### src/rtl/sign_narrow_tx.sv
// sign_narrow_tx: splits 32-bit words into a 16-bit halfword stream.
// A word that survives 16->32 sign extension unchanged goes out as one
// beat tagged out_ext=1. Any other word goes out as two beats, high half
// first. Bit 0 is the MSB on every bus.
// Optional feature macro: SIGN_NARROW_STATS_EN adds saturating
// cnt_short / cnt_long word counters.
module sign_narrow_tx (
  input  logic        clk,
  input  logic        rst,
  input  logic        in_valid,
  output logic        in_ready,
  input  logic [0:31] in_data,
  output logic        out_valid,
  input  logic        out_ready,
  output logic [0:15] out_data,
  output logic        out_ext,
  output logic        out_last
`ifdef SIGN_NARROW_STATS_EN
  ,
  output logic [0:15] cnt_short,
  output logic [0:15] cnt_long
`endif
);

  typedef enum logic [1:0] {
    ST_EMPTY,
    ST_SHORT,
    ST_HI,
    ST_LO
  } state_t;

  state_t      state;
  state_t      state_nxt;
  logic [0:31] hold;
  logic        accept;
  logic        in_short;

  // A word is short when its top 17 bits are all copies of the sign bit.
  assign in_short = (in_data[0:16] == 17'h00000) || (in_data[0:16] == 17'h1ffff);
  assign accept   = in_valid && in_ready;

  // Space opens up when idle, or when the final beat leaves this cycle.
  always_comb begin
    in_ready = 1'b0;
    if (!rst) begin
      if (state == ST_EMPTY)
        in_ready = 1'b1;
      else if ((state == ST_SHORT || state == ST_LO) && out_ready)
        in_ready = 1'b1;
    end
  end

  // Next-state selection; a new word can replace the final beat with no bubble.
  always_comb begin
    state_nxt = state;
    case (state)
      ST_EMPTY: begin
        if (accept)
          state_nxt = in_short ? ST_SHORT : ST_HI;
      end
      ST_SHORT, ST_LO: begin
        if (out_ready) begin
          if (accept)
            state_nxt = in_short ? ST_SHORT : ST_HI;
          else
            state_nxt = ST_EMPTY;
        end
      end
      ST_HI: begin
        if (out_ready)
          state_nxt = ST_LO;
      end
      default: state_nxt = ST_EMPTY;
    endcase
  end

  // Beat presentation; everything is driven to zero while idle.
  always_comb begin
    out_valid = 1'b0;
    out_data  = 16'h0000;
    out_ext   = 1'b0;
    out_last  = 1'b0;
    case (state)
      ST_SHORT: begin
        out_valid = 1'b1;
        out_data  = hold[16:31];
        out_ext   = 1'b1;
        out_last  = 1'b1;
      end
      ST_HI: begin
        out_valid = 1'b1;
        out_data  = hold[0:15];
      end
      ST_LO: begin
        out_valid = 1'b1;
        out_data  = hold[16:31];
        out_last  = 1'b1;
      end
      default: begin
        out_valid = 1'b0;
      end
    endcase
  end

  // State register; reset discards any word in flight, even between beats.
  always_ff @(posedge clk) begin
    if (rst)
      state <= ST_EMPTY;
    else
      state <= state_nxt;
  end

  // Holding register captures the word only on an accepted handshake.
  always_ff @(posedge clk) begin
    if (rst)
      hold <= 32'h00000000;
    else if (accept)
      hold <= in_data;
  end

`ifdef SIGN_NARROW_STATS_EN
  // Saturating per-class word counters, bumped on the accept cycle.
  always_ff @(posedge clk) begin
    if (rst) begin
      cnt_short <= 16'h0000;
      cnt_long  <= 16'h0000;
    end else if (accept) begin
      if (in_short) begin
        if (cnt_short != 16'hffff)
          cnt_short <= cnt_short + 16'h0001;
      end else begin
        if (cnt_long != 16'hffff)
          cnt_long <= cnt_long + 16'h0001;
      end
    end
  end
`endif

endmodule

### config.mk
export PLATFORM = asap7
export DESIGN_NAME = sign_narrow_tx
export DESIGN_NICKNAME = d
export VERILOG_FILES = /design/src/rtl/sign_narrow_tx.sv
export SDC_FILE = /design/constraint.sdc
export NUM_CORES = 1
export LEC_CHECK = 0
export BUFFER_PORTS_ARGS = -buffer_cell BUFx2_ASAP7_75t_R
export CORE_MARGIN = 2
export CORE_UTILIZATION = 52
export CORNER = BC
export DETAILED_ROUTE_END_ITERATION = 8
export PLACE_DENSITY = 0.92
export SLEW_MARGIN = 0
export SYNTH_ARGS = -nofsm -noshare
export SYNTH_HDL_FRONTEND = slang
export SYNTH_SLANG_ARGS = --single-unit
### constraint.sdc
# times in ps, capacitances in fF
create_clock -name clk -period 280 [get_ports clk]
set_clock_uncertainty 15 [all_clocks]
set_input_delay 84 -clock clk [delete_from_list [all_inputs] [get_ports clk]]
set_output_delay 84 -clock clk [all_outputs]
set_load 10 [all_outputs]
==> impl_results.md, run 1 <==
- Reg clk slew, reported paths: 25 ps
- Initial cell density of the core: about 55%
- Total CTS buffers: 5
- Final wirelength: about 540 um
- Post-synthesis sequential area ratio: between 40% and 50%
- Final hold viol count: 0
- Vias: approximately 1.9k
- Worst setup margin: around 7.3 ps
- Drt wl/cell: about 1.9 um
- Worst Path Required: ~180 ps
- Slew at the pin closest to its max-slew limit: 132 ps
- Hold bufs inserted after CTS: 0
- CP Max Fanout: 7
- Worst-Skew Late Latency: between 30 and 40 ps
- Wire length on M4: between 50 and 60 um
- Die area: 116 um2
- Power density over cell area: ~16,000 mW/mm2
- Vias per cell: 6.74
- Count of pins over their slew limit: 0
- RSZ-0062 raised after global routing: no
- CP Capture Type: primary output
- Die H: 10.8 um
- VDD IR max: approximately 0.0033 V
- Commonest cells after routing, fill and taps aside: 48 x BUFx2, 34 x NAND2x1, 34 x OA211x2, 34 x DFFHQNx1
- Routed Antenna Nets: 0
- Lkg Pwr: roughly 0.018 uW
- M2 wire length: 198 um
- Reg2reg setup slack: between 50 and 60 ps
- Setup violations, final: 0
- Worst rel slew slack: about 59%
- Post-synth net total: between 200 and 250
- Period utilization: 97.4%
- Global-route wire length before repair: 849 um
- Post-CTS setup buffers: 0
- CTS root buf: BUFx2
- Minimum clock period after layout: 273 ps
- Yosys cell types: 18
- Global Route Usage Sum: under 10%
- F_max: approximately 3700 MHz
- Largest net degree at the start of global routing: 37
- Grt ovf: 0
- Clock sinks: 34
- # nets final: between 200 and 300
- Diodes inserted: 0
- Status: completed
- Syn Area/Cell: 0.136 um2
- Area delta synth->final: 24.9%
- IO buf count: between 50 and 60
- Max cap viols: 0
- Htree depth: 2
- Die Wd: 10.8 um
- HP Class: flop to flop
- HPWL after detailed placement: roughly 420 um
- Place WS: roughly 14 ps
- CP arrival: ~170 ps
- CTS tree: built
- Final TNS setup: 0 ps
- Area of the core: 43.4 um2
- Yosys warns: 1
- Most common cell after layout, fill and taps aside: BUFx2
- Rows: 24
- Critical Path Source Type: flop
- Share of the synthesized area in the top cell type: between 40% and 50%
- CTS max path bufs: 2
- IO Count: 56
- Drt pass-1 iters: 4
- Vias in the first global route: around 1.8k
- CP Class: flop to primary output
- Cells after synthesis: about 180
- RePlAce Congestion: 0.580
- First DRT Iteration DRCs: 29
- Seq cells post-synth: 34
- Top area cells in the synthesized netlist: DFFHQNx1 42%, OA211x2 17%, NAND2x1 13%
- M3 wire length: between 200 and 250 um
- Cell Area, Synth: 23.8 um2
- Synth area leader: DFFHQNx1
- Remaining DRCs: 0
- Layout cell share with drive strength beyond 1: between 40% and 50%
metrics by stage:
step | std cells | total power [uW] | area [um2] | hold WS [ps] | utilization, %
floorplan | 175 | 311 | 23.8 | 39.7 | -
global placement | 271 | 333 | 28.6 | 40.8 | 65.9
detailed placement | 271 | 335 | 28.6 | 40.7 | 65.9
CTS | 279 | 467 | 29.5 | 41.4 | 68.0
global route | 279 | 479 | 29.7 | 43.0 | 68.5
finish | 279 | 468 | 29.7 | 41.4 | 68.5
synth_stat cells:
cell type / n
NAND2x1: 34
BUFx3: 4
OAI21x1: 17
AND3x1: 1
OR5x1: 1
INVx1: 5
BUFx2: 8
OA211x2: 34
AOI22x1: 1
AND5x1: 2
AO21x1: 2
AND4x1: 2
OR3x1: 19
AND2x2: 1
NOR2x1: 4
BUFx6f: 3
OR4x1: 3
DFFHQNx1: 34
worst max-delay path, cell delays in order, from the launching register on:
cell and delay [ps]:
DFFHQNx1 45, BUFx3 23, NOR2x1 13, AO21x1 23, NOR2x1 9, BUFx3 21
power by group:
| group | switching [uW] | total, uW | internal (uW) |
|---|---|---|---|
| combinational | 64.0 | 113 | 49.4 |
| clock | 64.4 | 138 | 74.1 |
| sequential | 12.4 | 216 | 204 |
kinds of logic (layout without fill, tap and decap cells):
| logic type | after synthesis | after routing | synth area share, % |
|---|---|---|---|
| AOI/OAI and AO/OA | 54 | 54 | 26.3 |
| and+or+nand+nor | 67 | 67 | 25.3 |
| DFF | 34 | 34 | 41.7 |
| buffers and inverters | 20 | 76 | 6.68 |
sequential cells by signal, summed over array words and instances, names as in the netlist:
name and flops:
state 2, hold 32
routing by layer:
layer | GRT usage, % | up-vias | share of wire [%]
M1 | - | 742 | -
M2 | 12.3 | 976 | 37
M3 | 10.3 | 128 | 44
M4 | 2.56 | 35 | 11
M5 | 3.22 | 0 | 8.0
M6 | 0 | 0 | 0
M7 | 0 | - | 0
worst paths after layout:
path	endpoint	cells past startpoint	start
setup / recovery	in_ready	5	state[0]
hold / removal	hold[13]	2	hold[13]
setup reg to reg	hold[5]	7	state[0]
hold reg to reg	hold[13]	2	hold[13]
layout make-up:
| type | count | area, um2 |
|---|---|---|
| tap | 48 | 1.40 |
| timing repair buffer | 63 | 4.97 |
| inverter | 5 | 0.219 |
| sequential | 34 | 9.91 |
| clock inverter | 1 | 0.0729 |
| multi-input combinational | 121 | 12.3 |
| clock buffer | 7 | 0.831 |
| fill | 241 | 13.7 |
repair_timing:
action,in CTS,in global routing
endpoints found under the setup margin,0,12
gates resized for setup,0,13
hold endpoints to repair,0,0
Note: power is estimated with default switching activity, not from simulation.
==> run 2: changes to the inputs <==
--- a/config.mk
+++ b/config.mk
@@ -7,10 +7,10 @@
 export LEC_CHECK = 0
 export BUFFER_PORTS_ARGS = -buffer_cell BUFx2_ASAP7_75t_R
 export CORE_MARGIN = 2
-export CORE_UTILIZATION = 52
+export CORE_UTILIZATION = 56
 export CORNER = BC
 export DETAILED_ROUTE_END_ITERATION = 8
-export PLACE_DENSITY = 0.92
+export PLACE_DENSITY = 0.95
 export SLEW_MARGIN = 0
 export SYNTH_ARGS = -nofsm -noshare
 export SYNTH_HDL_FRONTEND = slang
==> constraint.sdc (replaced) <==
# times in ps, capacitances in fF
create_clock -name clk -period 340 [get_ports clk]
set_clock_uncertainty 15 [all_clocks]
set_input_delay 102 -clock clk [delete_from_list [all_inputs] [get_ports clk]]
set_output_delay 102 -clock clk [all_outputs]
set_load 10 [all_outputs]
==> run 2 against run 1 <==
Hold slack better by 0.35 ps. Final cell count fell by 2.2%. Critical path depth shrank 1. Total power is 24% lower. Flip-flop and latch count unchanged. Utilization up 3.9 points. Non-clock buffer count shrank 4.
==> impl_results.md, run 2 (synthesized netlist as in run 1, its figures left out) <==
- Status: completed
- VDD IR max: 0.00388 V (+19%)
- IO Count: 56 (unchanged)
- CP Class: flop to primary output
- Diodes inserted: 0 (unchanged)
- Comb pwr share: 25.1% (+0.9 points)
- Area delta synth->final: 21.4%
- RePlAce Congestion: 0.547 (-5.6%)
- Sw Pwr: 117 uW (-17%)
- HPWL after detailed placement: 404 um (-3.6%)
- Final TNS setup: 0 ps (unchanged)
- Worst Path Required: 223 ps (+42 ps)
- CTS max path bufs: 2 (unchanged)
- Die Wd: 10.5 um (-2.3%)
- IO buf count: 55 (unchanged)
- Critical path depth in cells: 4 (-1)
- Worst hold slack: 41.7 ps (+0.351 ps)
- Largest regs: hold (32), state (2)
- Origin of the worst min-delay path: hold[1]
- Crit path largest cell delay: 67 ps (+21 ps)
- Wire length on M4: 67 um (+14%)
- Drt pass-1 iters: 4 (unchanged)
- Area of the core: 39.9 um2 (-8.0%)
- Critical Path Source Type: flop
- Worst-Skew Late Latency: 38 ps (about the same)
- Reg-to-Reg End: hold[1]
- Hold path depth: 2 (unchanged)
- Total CTS buffers: 5 (unchanged)
- Power density over cell area: 12,200 mW/mm2 (-22%)
- Vias per cell: 6.96 (+3.3%)
- Rows: 23 (-4.2%)
- Cell-internal power: 237 uW (-28%)
- Reg2reg setup slack: 89 ps (+34 ps)
- Max reg flops: 32 (unchanged)
- CP arrival: 201 ps (+27 ps)
- Lkg Pwr: 0.0174 uW (-5.7%)
- Final wirelength: 543 um (+1.5%)
- RSZ-0062 raised after global routing: no
- R2R cell count: 6 (-1)
- Reg clk slew, reported paths: 26 ps (about the same)
- Vias: 1,901 (+1.1%)
- Worst path slowest cell: DFFHQNx1
- Most common cell after layout, fill and taps aside: BUFx2
- Seq pwr share: 51.0% (+4.8 points)
- Remaining DRCs: 0 (unchanged)
- Period utilization: roughly 94%
- Switching Share: 33.1% (+3.0 points)
- Reg with most FFs: hold
- CP Max Fanout: 12 (+5)
- Commonest cells after routing, fill and taps aside: 60 x BUFx2, 34 x NAND2x1, 34 x OA211x2, 34 x DFFHQNx1, 18 x OR3x1
- Die area: 111 um2 (-4.5%)
- DP Cell Count: 265 (-2.2%)
- Global-route wire length before repair: 821 um (-3.3%)
- Clk pwr share: 23.9% (-5.7 points)
- FILL cells: 208 (-14%)
- Reg2reg start: state[1]
- Vias in the first global route: 1,677 (-6.6%)
- CTS root buf: BUFx2
- Htree depth: 2 (unchanged)
- Max cap viols: 0 (unchanged)
- Count of pins over their slew limit: 0 (unchanged)
- Global Route Usage Sum: 5.84% (+0.073 points)
- Largest net degree at the start of global routing: 35 (-5.4%)
- Worst hold endpoint: hold[1]
- WP buf/inv: 2 (unchanged)
- F_max: roughly 3100 MHz
- Layout cell share with drive strength beyond 1: 45.8% (-0.51 points)
- Minimum clock period after layout: between 300 and 400 ps
- Clock sinks: 34 (unchanged)
- Final non-filler cell total: 273 (-2.2%)
- Slew at the pin closest to its max-slew limit: 133 ps (+0.877 ps)
- Die H: 10.5 um (-2.3%)
- Crit path max-delay family: flip-flops
- M3 wire length: 232 um (-0.43%)
- Drt wl/cell: 1.99 um (+3.7%)
- Final hold viol count: 0 (unchanged)
- Crit-path cells: BUFx3 -> OR3x1 -> OAI21x1 -> BUFx2
- Grt ovf: 0 (unchanged)
- CTS tree: built
- CP Capture Type: primary output
- First DRT Iteration DRCs: 60 (+110%)
- Worst rel slew slack: 58.4% (-0.27 points)
- Routed Antenna Nets: 0 (unchanged)
- M2 wire length: 201 um (+1.5%)
- # nets final: 262 (-1.5%)
- Initial cell density of the core: 59.6% (+4.8 points)
- HP Class: flop to flop
- Setup violations, final: 0 (unchanged)
[run 2: worst max-delay path by stage]
stage | slack, ps | startpoint | endpoint
floorplan | 47 | state[0] | out_data[0]
global placement | 38 | out_ready | in_ready
detailed placement | 36 | out_ready | in_ready
CTS | 7 | state[0] | out_data[14]
global route | 16 | state[1] | out_data[14]
finish | 22 | state[1] | out_data[14]
[run 2: layout make-up]
cell class / instances / area, um2 / share of cell area (%)
Timing Repair Buffer: 59 / 4.48 / 15.5
Tap cell: 46 / 1.34 / 4.64
Clock inverter: 2 / 0.146 / 0.505
Inverter: 5 / 0.233 / 0.807
Multi-Input combinational cell: 121 / 12.3 / 42.6
Clock buffer: 6 / 0.481 / 1.66
Sequential cell: 34 / 9.91 / 34.3
[run 2: power groups by stage]
stage          combinational, uW  sequential, uW  clock (uW)
3_3_place_gp                87.6             186           0
3_5_place_dp                88.5             186           0
4_1_cts                     88.9             180        84.4
5_1_grt                     92.2             181        89.6
2_1_floorplan               73.1             183           0
6_report                    88.8             181        84.5
[run 2: worst min-delay path: stages, from the launching register on]
cell      delay [ps]
DFFHQNx1          41
NAND2x1            7
OA211x2           23
[run 2: per-layer routing]
| metal | GRT usage (%) | part of all wire [%] | up-vias |
|---|---|---|---|
| M1 | - | - | 734 |
| M7 | 0 | 0 | - |
| M3 | 9.88 | 43 | 131 |
| M6 | 0 | 0 | 0 |
| M2 | 12.4 | 37 | 990 |
| M4 | 3.46 | 12 | 44 |
| M5 | 3.11 | 7.7 | 2 |
[run 2: stage by stage]
| step | total power, uW | cell area, um2 | utilization [%] | setup slack [ps] |
|---|---|---|---|---|
| 4_1_cts | 354 | 28.9 | 72.4 | 7.06 |
| 6_report | 354 | 28.9 | 72.4 | 21.9 |
| 2_1_floorplan | 256 | 23.8 | - | 46.8 |
| 3_5_place_dp | 275 | 28.3 | 70.8 | 36.3 |
| 3_3_place_gp | 274 | 28.3 | 70.8 | 38.3 |
| 5_1_grt | 363 | 28.9 | 72.4 | 16.2 |
[run 2: what timing repair did]
item,in CTS,in global routing
endpoints found under the setup margin,0,10
hold buffers,0,0
resized for setup,0,1
setup buffers,0,0
